`src/rtl/piso_serializer_pkg.sv`:
```
// Shared constants for the serializer and its paired receive shift register.
package piso_serializer_pkg;

  // Shift direction, same encoding as the receive shift register's DIR.
  localparam logic DIR_LSB_FIRST = 1'b0;
  localparam logic DIR_MSB_FIRST = 1'b1;

  // Two-state transmit FSM.
  typedef enum logic {
    ST_IDLE  = 1'b0,
    ST_SHIFT = 1'b1
  } state_t;

endpackage

```
`src/rtl/piso_serializer_if.sv`:
```
// Word handshake plus serial-side signals of the PISO serializer.
interface piso_serializer_if #(
  parameter int WIDTH = 32
);
  logic [WIDTH-1:0] din;
  logic             din_valid;
  logic             din_ready;
  logic             dir;
  logic             shift_en;
  logic             dout;
  logic             dout_valid;
  logic             busy;
  logic             done;

  modport master (
    output din, din_valid, dir, shift_en,
    input  din_ready, dout, dout_valid, busy, done
  );

  modport slave (
    input  din, din_valid, dir, shift_en,
    output din_ready, dout, dout_valid, busy, done
  );
endinterface

```
`src/rtl/piso_serializer.sv`:
```
// Parallel-in/serial-out transmitter: loads a word on valid/ready, shifts it
// out one bit per shift_en strobe, and pulses done after the last bit.
module piso_serializer
  import piso_serializer_pkg::*;
#(
  parameter int WIDTH = 32,
  localparam int CNT_W = $clog2(WIDTH + 1)
) (
  input logic               clk,
  input logic               rst,
  piso_serializer_if.slave  bus
);

  state_t             state;
  logic [WIDTH-1:0]   sreg;
  logic [CNT_W-1:0]   cnt;
  logic               dir_q;
  logic               done_q;

  // All outputs are taken from flops; the shift register is zero in IDLE,
  // so dout is naturally 0 there, but the state gate keeps that explicit.
  assign bus.din_ready  = (state == ST_IDLE);
  assign bus.busy       = (state == ST_SHIFT);
  assign bus.dout_valid = (state == ST_SHIFT);
  assign bus.done       = done_q;
  assign bus.dout       = (state == ST_SHIFT) &&
                          ((dir_q == DIR_MSB_FIRST) ? sreg[WIDTH-1] : sreg[0]);

  // FSM, shift register and bit counter; done is a one-cycle registered pulse.
  always_ff @(posedge clk) begin
    if (rst) begin
      state  <= ST_IDLE;
      sreg   <= '0;
      cnt    <= '0;
      dir_q  <= DIR_LSB_FIRST;
      done_q <= 1'b0;
    end else begin
      done_q <= 1'b0;
      case (state)
        ST_IDLE: begin
          if (bus.din_valid) begin
            sreg  <= bus.din;
            dir_q <= bus.dir;
            cnt   <= CNT_W'(WIDTH);
            state <= ST_SHIFT;
          end
        end
        ST_SHIFT: begin
          if (bus.shift_en) begin
            if (cnt == CNT_W'(1)) begin
              // Last bit consumed: clear so dout reads 0 in IDLE.
              sreg   <= '0;
              cnt    <= '0;
              state  <= ST_IDLE;
              done_q <= 1'b1;
            end else begin
              sreg <= (dir_q == DIR_MSB_FIRST) ? {sreg[WIDTH-2:0], 1'b0}
                                               : {1'b0, sreg[WIDTH-1:1]};
              cnt  <= cnt - CNT_W'(1);
            end
          end
        end
        default: state <= ST_IDLE;
      endcase
    end
  end

endmodule

```
`src/flat_wrapper.sv`:
```
// flat-port wrapper written by rule: the top's interface ports become plain ports
module piso_serializer_flat import piso_serializer_pkg::*;
#(
  parameter int WIDTH = 32,
  localparam int CNT_W = $clog2(WIDTH + 1)
)
  (clk, rst, bus_din, bus_din_valid, bus_dir, bus_shift_en, bus_din_ready, bus_dout, bus_dout_valid, bus_busy, bus_done);
  piso_serializer_if #(.WIDTH(WIDTH)) bus_i ();
  input logic clk;
  input logic rst;
  input wire logic [$bits(bus_i.din)-1:0] bus_din;
  input wire logic [$bits(bus_i.din_valid)-1:0] bus_din_valid;
  input wire logic [$bits(bus_i.dir)-1:0] bus_dir;
  input wire logic [$bits(bus_i.shift_en)-1:0] bus_shift_en;
  output wire logic [$bits(bus_i.din_ready)-1:0] bus_din_ready;
  output wire logic [$bits(bus_i.dout)-1:0] bus_dout;
  output wire logic [$bits(bus_i.dout_valid)-1:0] bus_dout_valid;
  output wire logic [$bits(bus_i.busy)-1:0] bus_busy;
  output wire logic [$bits(bus_i.done)-1:0] bus_done;
  assign bus_i.din = bus_din;
  assign bus_i.din_valid = bus_din_valid;
  assign bus_i.dir = bus_dir;
  assign bus_i.shift_en = bus_shift_en;
  assign bus_din_ready = bus_i.din_ready;
  assign bus_dout = bus_i.dout;
  assign bus_dout_valid = bus_i.dout_valid;
  assign bus_busy = bus_i.busy;
  assign bus_done = bus_i.done;
  piso_serializer #(.WIDTH(WIDTH)) u_core (.clk(clk), .rst(rst), .bus(bus_i));
endmodule
```
`config.mk`:
```
export PLATFORM = asap7
export DESIGN_NAME = piso_serializer_flat
export DESIGN_NICKNAME = d
export VERILOG_FILES = /design/src/rtl/piso_serializer_pkg.sv /design/src/rtl/piso_serializer_if.sv /design/src/rtl/piso_serializer.sv /design/src/flat_wrapper.sv
export SDC_FILE = /design/constraint.sdc
export NUM_CORES = 1
export LEC_CHECK = 0
export BUFFER_PORTS_ARGS = -buffer_cell BUFx4_ASAP7_75t_R
export CAP_MARGIN = 20
export CORE_ASPECT_RATIO = 1.4
export CORE_MARGIN = 0.75
export CORE_UTILIZATION = 50
export CORNER = TC
export CTS_BUF_LIST = BUFx4_ASAP7_75t_R
export DETAILED_ROUTE_END_ITERATION = 7
export HOLD_SLACK_MARGIN = 10.0
export PLACE_DENSITY_LB_ADDON = 0.3
export SLEW_MARGIN = 0
export SYNTH_ARGS = -nofsm -noshare
export SYNTH_HDL_FRONTEND = slang
export SYNTH_SLANG_ARGS = --single-unit
export TNS_END_PERCENT = 5
```
`constraint.sdc`:
```
# times in ps, capacitances in fF
create_clock -name clk -period 190 [get_ports clk]
set_input_delay 0 -clock clk [delete_from_list [all_inputs] [get_ports clk]]
set_output_delay 0 -clock clk [all_outputs]
set_load 1 [all_outputs]
```
==> results of run 1 <==
## cells in the final DEF (no fill, tap or decap)
cell type,n
OAI22x1,1
AO21x1,61
INVx1,9
DFFHQNx1,41
NOR2x1,1
BUFx12f,1
OA21x2,62
BUFx4f,3
OR4x1,2
AND2x4,2
BUFx4,45
AO221x1,1
AOI21x1,34
NAND2x1,37
OR3x1,31
BUFx2,39
OA211x2,4
AO32x1,1
INVx2,3
NOR3x1,1
BUFx3,26
INVx4,1
AND3x1,3
AND5x1,1
AND4x2,2
AND2x2,31
XNOR2x2,1
NAND2x2,2
AO21x2,1
OR2x2,3
BUFx6f,20
## through the flow
| stage | cells | setup slack (ps) | util (%) | area (µm²) | setup TNS [ps] |
|---|---|---|---|---|---|
| 6_report | 550 | -22.28 | 66.57 | 55.52 | -666.6 |
| 5_1_grt | 550 | -26.75 | 66.57 | 55.52 | -904.0 |
| 4_1_cts | 550 | -20.56 | 66.57 | 55.52 | -588.9 |
| 3_5_place_dp | 494 | -11.68 | 60.24 | 50.24 | -350.2 |
| 3_3_place_gp | 494 | -9.820 | 60.24 | 50.24 | -293.5 |
| 2_1_floorplan | 369 | -19.29 | - | 42.41 | -619.5 |
## per-layer routing
| metal | share of wire (%) | vias to the layer above | wire [µm] | global-route usage (%) |
|---|---|---|---|---|
| M1 | - | 1480 | - | - |
| M2 | 36 | 1940 | 327 | 22.63 |
| M3 | 53 | 182 | 485 | 22.89 |
| M4 | 7.9 | 32 | 72 | 2.048 |
| M5 | 2.6 | 0 | 24 | 2.639 |
| M6 | 0 | 0 | 0 | 0 |
| M7 | 0 | - | 0 | 0 |
## repair_timing
action                     CTS  global route
gates resized for setup     28             0
hold endpoints to repair    40             0
hold buffers                39             0
setup endpoints to repair   43            45
cloned                       1             0
setup buffers                8             0
pin swaps                   46            15
## synth_stat cells, types with 2 or more instances
cell type | number | area, µm²
AND2x2 | 33 | 2.887
AND3x1 | 3 | 0.2624
AO21x1 | 62 | 5.424
AOI21x1 | 34 | 3.966
BUFx2 | 26 | 1.895
BUFx3 | 8 | 0.6998
DFFHQNx1 | 41 | 11.96
INVx1 | 10 | 0.4374
NAND2x1 | 39 | 3.412
OA211x2 | 4 | 0.4666
OA21x2 | 62 | 6.328
OR2x2 | 3 | 0.2624
OR3x1 | 31 | 2.712
OR4x1 | 2 | 0.2041
## critical path, cell delays in order, from the launching register on
cell      delay, ps
DFFHQNx1         67
INVx4            17
BUFx4f           24
NAND2x2          14
BUFx6f           23
OR4x1            41
AOI21x1          12
## power by group
part / leakage (µW) / switching [µW] / internal, µW
clock network: 0.000819 / 85.4 / 59.7
registers: 0.00927 / 18.8 / 283
logic: 0.0409 / 120 / 178
## kinds of logic after synthesis
kind of cell	synth area share, %
flops	28.27
simple gates	24.41
xor+xnor	0.3792
buf+inv	7.721
compound gates	39.23
## flip-flops by register name, indices dropped and copies added, names as in the netlist
signal and count:
u_core.bus.busy 1, u_core.cnt 6, u_core.bus.done 1, u_core.dir_q 1
u_core.sreg 32
## cell type report
| cell class | count | area [µm²] |
|---|---|---|
| fillers | 469 | 27.88 |
| multi-input cells | 282 | 27.34 |
| repair buffers | 128 | 12.63 |
| flip-flops and latches | 41 | 11.96 |
| well taps | 80 | 2.333 |
| clock buffers | 6 | 0.6124 |
| inverters | 11 | 0.5395 |
| clock inverters | 2 | 0.1166 |
## final timing paths
check                  startpoint         endpoint  slack [ps]  cells past startpoint
setup / recovery  u_core.bus.busy  u_core.sreg[31]         -22                      6
hold / removal         bus_din[4]   u_core.sreg[4]          16                      4
setup reg to reg  u_core.bus.busy  u_core.sreg[31]         -22                      6
hold reg to reg     u_core.cnt[3]    u_core.cnt[3]          64                      2
==> impl_metrics.tcl, run 1 <==
set metrics [dict create \
    post_drt_via_cell_ratio 6.607 \
    wl_um 909 \
    diodes 0 \
    fin_ws_ps -22.28 \
    yosysWarningCount 1 \
    drt-initial-drc-count 32 \
    slew_violations 0 \
    rsz0062_at_grt "yes" \
    p_leak_uw 0.05103 \
    crit_fanout 10 \
    power.density_mw_per_mm2 13430 \
    drive_gt1_share_pct 52.34 \
    hold_viol 0 \
    crit_type "register to register" \
    avgSynthCellArea_um2 0.1146 \
    die-area_um2 114.8 \
    dr.pass1.iters 4 \
    synth_nets 406 \
    grt_pass1_vias 3558 \
    ant_nets 0 \
    cts_tree "done" \
    finalNetCount 506 \
    max_cap_viol_count 0 \
    wire_per_inst_um 1.653 \
    async_reset_ff_share_pct 0 \
    synthesis.area_um2 42.30 \
    vias 3634 \
    synth_seq_area_share_pct 28.27 \
    status "finished, violations left" \
    clk_latency_ps 56 \
    initial_core_util_pct 50.72 \
    setup_violations 45 \
    htreeDepth 2 \
    clock-sinks 41 \
    hold_class "primary input to register" \
    synth_cells 369 \
    globalRouteOverflowTotal 0 \
    worstPathRequired_ps 234 \
    synthFlopType "DFFHQNx1" \
    cts.path.max_buffers 2 \
    pin_count 42 \
    skew_ps 3.051 \
    grt_use_total_pct 10.43 \
    cp-end-kind "register" \
    grt_max_degree 32 \
    fin_total_pwr_uw 745.5 \
    max_freq_mhz 4711 \
    die_x_um 9.273 \
    rows 40 \
    relSlewSlack_pct 74.94 \
    max_slew.worst_pin.slew_ps 80.19 \
    grt_pass1_wl_um 1586 \
    ir_drop_mv 4.618 \
    synth-seq-cells 41 \
    clock-root-buffer "BUFx4" \
    core_um2 83.40 \
    gp_routability_congestion 0.5328 \
    fin_hold_ws_ps 15.73 \
    dp_hpwl_um 597 \
    ys_types 25 \
    period_needed_ps 212.3 \
    startpoint_type "register" \
    cts.clk_slew.worst_paths_ps 25 \
    period_share_pct 111.7 \
    numCtsBuffers 5 \
    dieHeight_um 12.38 \
    io_buffer_count 41 \
    violations "negative setup slack" \
    syn2layout_area_growth_pct 31.26 \
    arrival_ps 256 \
    drcViolationCount 0 \
]
Note: power is estimated with default switching activity, not from simulation.
==> inputs of run 2 (changes only) <==
--- a/config.mk
+++ b/config.mk
@@ -9,7 +9,7 @@
 export CAP_MARGIN = 20
 export CORE_ASPECT_RATIO = 1.4
 export CORE_MARGIN = 0.75
-export CORE_UTILIZATION = 50
+export CORE_UTILIZATION = 29
 export CORNER = TC
 export CTS_BUF_LIST = BUFx4_ASAP7_75t_R
 export DETAILED_ROUTE_END_ITERATION = 7
==> run 2 against run 1 <==
  * The flow still finishes with violations (negative setup slack)
  * Register-to-register slack worse by 4 ps
  * Power is 0.25% higher
  * Hold slack better by 0.68 ps
  * Critical path type unchanged
  * Critical endpoint is now u_core.sreg[5]
  * Largest cell class unchanged
==> impl_metrics.tcl, run 2 (synthesized netlist as in run 1, its figures left out) <==
set metrics [dict create \
    cts.path.max_buffers 2 \
    diodes 0 \
    max_slew.worst_pin.slew_ps 52.44 \
    core_um2 142.5 \
    die_x_um 11.71 \
    skew_ps 3.421 \
    drive_gt1_share_pct 52.83 \
    dieHeight_um 15.79 \
    final_common_cell "OA21x2" \
    p_leak_uw 0.05248 \
    grt_pass1_vias 3585 \
    largestRegisters "u_core.sreg: 32 flops, u_core.cnt: 6 flops" \
    ir_drop_mv 3.396 \
    crit_type "register to register" \
    clock-root-buffer "BUFx4" \
    wl_um 975 \
    cp-end-kind "register" \
    grt_max_degree 20 \
    startpoint_type "register" \
    numCtsBuffers 5 \
    rsz0062_at_grt "yes" \
    period_needed_ps 216.5 \
    wire_per_inst_um 1.678 \
    worstPathRequired_ps 236 \
    hold_viol 0 \
    fin_total_pwr_uw 747.3 \
    relSlewSlack_pct 83.61 \
    dp_hpwl_um 659.5 \
    cts.clk_slew.worst_paths_ps 26 \
    pre_cts_ws_ps -16.58 \
    post_drt_via_cell_ratio 6.157 \
    max_cap_viol_count 0 \
    grt_use_total_pct 6.582 \
    mostFrequentLayoutCells "OA21x2 (62), AO21x1 (61), BUFx4 (44)" \
    clock-sinks 41 \
    gp_routability_congestion 0.5386 \
    setup_violations 45 \
    finalNetCount 513 \
    pin_count 42 \
    cts_tree "done" \
    drcViolationCount 0 \
    period_share_pct 113.9 \
    initial_core_util_pct 29.68 \
    rows 52 \
    dr.pass1.iters 2 \
    slew_violations 0 \
    hold_class "primary input to register" \
    tns_ps -876.2 \
    ant_nets 0 \
    htreeDepth 2 \
    power.density_mw_per_mm2 13120 \
    globalRouteOverflowTotal 0 \
    regMostFlops "u_core.sreg" \
    dpl.cell_count 522 \
    layout.cells.non_filler 581 \
    status "finished, violations left" \
    r2r_slack_ps -26 \
    drt-initial-drc-count 58 \
    clk_latency_ps 58 \
    fin_ws_ps -26.46 \
    largest_register_ffs 32 \
    syn2layout_area_growth_pct 34.68 \
    nFillCells 767 \
    crit_family "compound AO/OA/AOI/OAI gates" \
    die-area_um2 184.8 \
    crit_fanout 4 \
    violations "negative setup slack" \
    grt_pass1_wl_um 1598 \
    max_freq_mhz 4620 \
    arrival_ps 263 \
    path_buf_inv 2 \
    worstPathCellList "BUFx3, BUFx6f, AND2x4, AO21x2, OA21x2, AOI21x1" \
    cpPeakStageDelay_ps 66 \
    slowest_stage "DFFHQNx1" \
    io_buffer_count 41 \
    vias 3577 \
]
==> run 2: power breakdown <==
part           total [µW]  internal [µW]  leakage, µW  switching [µW]
Combinational         305            183       0.0425             122
Clock                 142           51.9     0.000750            90.0
Sequential            301            283      0.00927            18.2
Total                 747            517       0.0525             230
==> run 2: per-layer routing <==
layer / part of all wire (%) / routed length, µm / track usage [%] / up-vias
M6: 0 / 0 / 0 / 0
M4: 4.4 / 43 / 1.132 / 29
M7: 0 / 0 / 0 / -
M2: 40 / 390 / 14.46 / 1922
M1: - / - / - / 1494
M3: 53 / 516 / 14.47 / 132
M5: 2.6 / 25 / 1.539 / 0
==> run 2: layout make-up <==
| type | instances | area, µm² | area share [%] |
|---|---|---|---|
| clock inverter | 3 | 0.1750 | 0.3071 |
| sequential | 41 | 11.96 | 20.99 |
| timing repair buffer | 135 | 13.53 | 23.75 |
| tap | 104 | 3.033 | 5.324 |
| multi-input combinational | 282 | 27.22 | 47.79 |
| inverter | 11 | 0.5395 | 0.9470 |
| clock buffer | 5 | 0.5103 | 0.8958 |
==> run 2: metrics by stage <==
stage / hold WS (ps) / cell area, µm² / util [%]
final: 16.41 / 56.96 / 39.97
after global placement: 34.55 / 51.23 / 35.95
after detailed placement: 35.28 / 51.23 / 35.95
after global routing: 16.44 / 56.96 / 39.97
after floorplan: 24.19 / 42.41 / -
after CTS: 14.81 / 56.73 / 39.80
==> run 2: what timing repair did <==
action | 4_1_cts | 5_1_grt
setup buffers | 10 | 0
pin swaps | 34 | 22
endpoints found under the setup margin | 43 | 45
hold buffers | 38 | 0
gates cloned | 2 | 1
gates resized for setup | 29 | 6
hold endpoints to repair | 40 | 0
==> run 2: worst reg2reg max path, stage by stage, from the launching register on <==
cell      delay [ps]
DFFHQNx1          66
BUFx3             32
BUFx6f            20
AND2x4            19
AO21x2            31
OA21x2            27
AOI21x1           11
==> run 2: worst paths after layout <==
path | from | end | cells after the start
worst max-delay path | u_core.bus.busy | u_core.sreg[5] | 6
worst max register to register | u_core.bus.busy | u_core.sreg[5] | 6
worst min-delay path | bus_din_valid | u_core.sreg[17] | 4
worst min register to register | u_core.cnt[3] | u_core.cnt[3] | 2
==> inputs of run 3 (changes only) <==
--- a/config.mk
+++ b/config.mk
@@ -15,6 +15,7 @@
 export DETAILED_ROUTE_END_ITERATION = 7
 export HOLD_SLACK_MARGIN = 10.0
 export PLACE_DENSITY_LB_ADDON = 0.3
+export REMOVE_ABC_BUFFERS = 1
 export SLEW_MARGIN = 0
 export SYNTH_ARGS = -nofsm -noshare
 export SYNTH_HDL_FRONTEND = slang
==> constraint.sdc (replaced) <==
# times in ps, capacitances in fF
create_clock -name clk -period 190 [get_ports clk]
set_input_delay 0 -clock clk [delete_from_list [all_inputs] [get_ports clk]]
set_output_delay 0 -clock clk [all_outputs]
set_load 2 [all_outputs]
==> run 3 against run 2 <==
  * The run still ends with negative setup slack unresolved
  * Critical path type unchanged
  * Die area is the same
  * Sequential share of layout area grew 0.19 points
  * Critical path depth stayed put
  * Sequential power about the same
==> impl_metrics.tcl, run 3 (synthesized netlist as in run 1, its figures left out) <==
set metrics [dict create \
    status "finished, violations left" \
    pre_cts_ws_ps -26.76 \
    ff2ff_path_depth 6 \
    hold_viol 0 \
    gp_routability_congestion 0.5402 \
    largest_register_ffs 32 \
    grt_use_total_pct 7.157 \
    drcViolationCount 0 \
    vias 3670 \
    p_seq_share_pct 40.3 \
    m2_length_um 392 \
    dieHeight_um 15.79 \
    pin_count 42 \
    clk_latency_ps 57 \
    clock-sinks 41 \
    initial_core_util_pct 29.68 \
    fin_area_um2 56.53 \
    cts.path.max_buffers 2 \
    fin_total_pwr_uw 754.0 \
    grt_max_degree 25 \
    ant_nets 0 \
    rows 52 \
    startpoint_type "register" \
    crit_type "register to register" \
    slowest_stage "DFFHQNx2" \
    clock-root-buffer "BUFx4" \
    wl_m4_um 72 \
    final_common_cell "OA21x2" \
    slew_violations 0 \
    relSlewSlack_pct 81.00 \
    htreeDepth 2 \
    max_slew.worst_pin.slew_ps 60.79 \
    wire_per_inst_um 1.852 \
    switching_share_pct 30.58 \
    crit_family "flip-flops" \
    p_leak_uw 0.05186 \
    setup_violations 44 \
    dpl_cell_area_um2 50.45 \
    worstPathCellList "INVx4, BUFx6f, NAND2x2, BUFx6f, OR4x1, AOI21x1" \
    finalNetCount 505 \
    io_buffer_count 41 \
    ir_drop_mv 4.152 \
    path_buf_inv 3 \
    core_um2 142.5 \
    syn2layout_area_growth_pct 33.64 \
    mostFrequentLayoutCells "OA21x2 (62), AO21x1 (61), BUFx4 (44)" \
    p_sw_uw 230.6 \
    cts_tree "done" \
    regMostFlops "u_core.sreg" \
    nFillCells 747 \
    rsz0062_at_grt "yes" \
    top_layer_used "M5" \
    max_cap_viol_count 0 \
    globalRouteOverflowTotal 0 \
    grt_pass1_wl_um 1700 \
    wl_um 1061 \
    fin_ws_ps -26.98 \
    hold_class "primary input to register" \
    utilization_pct 39.66 \
    power.density_mw_per_mm2 13340 \
    clkPwrFrac_pct 19.7 \
    cp-end-kind "register" \
    wl_m3_um 570 \
    combinationalPowerShare_pct 40.0 \
    cpPeakStageDelay_ps 72 \
    p_int_uw 523.4 \
    period_share_pct 114.2 \
    cp_common_cell "BUFx6f" \
    post_drt_via_cell_ratio 6.405 \
    cts.clk_slew.worst_paths_ps 25 \
    grt_pass1_vias 3684 \
    period_needed_ps 217.0 \
    largestRegisters "u_core.sreg: 32 flops, u_core.cnt: 6 flops" \
    numCtsBuffers 5 \
    drt-initial-drc-count 50 \
    cp.depth 6 \
    worstPathRequired_ps 233 \
    violations "negative setup slack" \
    holdPathStages 4 \
    dr.pass1.iters 3 \
    die_x_um 11.71 \
    arrival_ps 260 \
    skew_ps 3.711 \
    drive_gt1_share_pct 52.45 \
    dp_hpwl_um 678.8 \
    tns_ps -871.1 \
    diodes 0 \
    die-area_um2 184.8 \
    crit_fanout 6 \
    max_freq_mhz 4609 \
]
-- run 3: cell count changes in the layout (fill, tap and decap cells not counted) --
| cell | before | now |
|---|---|---|
| BUFx6f | 22 | 18 |
| BUFx12f | 2 | 4 |
| INVx1 | 9 | 8 |
| INVx3 | 0 | 1 |
| BUFx10 | 0 | 1 |
| BUFx2 | 39 | 38 |
| BUFx3 | 30 | 27 |
| INVx2 | 4 | 3 |
| BUFx4f | 3 | 1 |
| DFFHQNx1 | 41 | 40 |
| DFFHQNx2 | 0 | 1 |
-- run 3: worst register-to-register path, stage by stage (launching register included) --
cell	delay (ps)
DFFHQNx2	72
INVx4	17
BUFx6f	21
NAND2x2	15
BUFx6f	26
OR4x1	41
AOI21x1	13
-- run 3: final cells by class --
type                    count  area [µm²]  area share [%]
clock buffers               6      0.6124           1.083
clock inverters             2      0.1312          0.2321
flip-flops and latches     41       11.97           21.18
multi-input cells         282       27.22           48.16
well taps                 104       3.033           5.365
inverters                  11      0.5540          0.9801
repair buffers            127       13.01           23.01
-- run 3: repair_timing --
item / CTS / global route
pin swaps: 26 / 5
gates cloned: 4 / 0
endpoints found under the setup margin: 44 / 44
hold endpoints to repair: 40 / 0
resized for setup: 31 / 2
hold buffers: 38 / 0
setup buffers: 10 / 0
-- run 3: through the flow --
step	hold WS [ps]	cells
after global routing	13.00	573
after detailed placement	31.57	513
after CTS	12.11	573
after floorplan	-5.291	334
final	14.00	573
after global placement	30.89	513
-- run 3: final timing paths --
path         slack, ps             from         endpoint
max                -27  u_core.bus.busy   u_core.sreg[0]
min                 14     bus_shift_en  u_core.sreg[29]
max reg2reg        -27  u_core.bus.busy   u_core.sreg[0]
min reg2reg         64    u_core.cnt[3]    u_core.cnt[3]
-- run 3: power by group through the flow --
stage	sequential (µW)	clock, µW	combinational [µW]
after floorplan	319	0	172
after global placement	314	0	262
after detailed placement	314	0	263
after CTS	304	152	301
after global routing	306	158	315
final	304	149	302
-- run 3: layer usage --
| layer | track usage [%] | vias up |
|---|---|---|
| M4 | 1.546 | 27 |
| M3 | 16.35 | 158 |
| M7 | 0 | - |
| M2 | 14.64 | 2007 |
| M5 | 1.740 | 0 |
| M6 | 0 | 0 |
| M1 | - | 1478 |
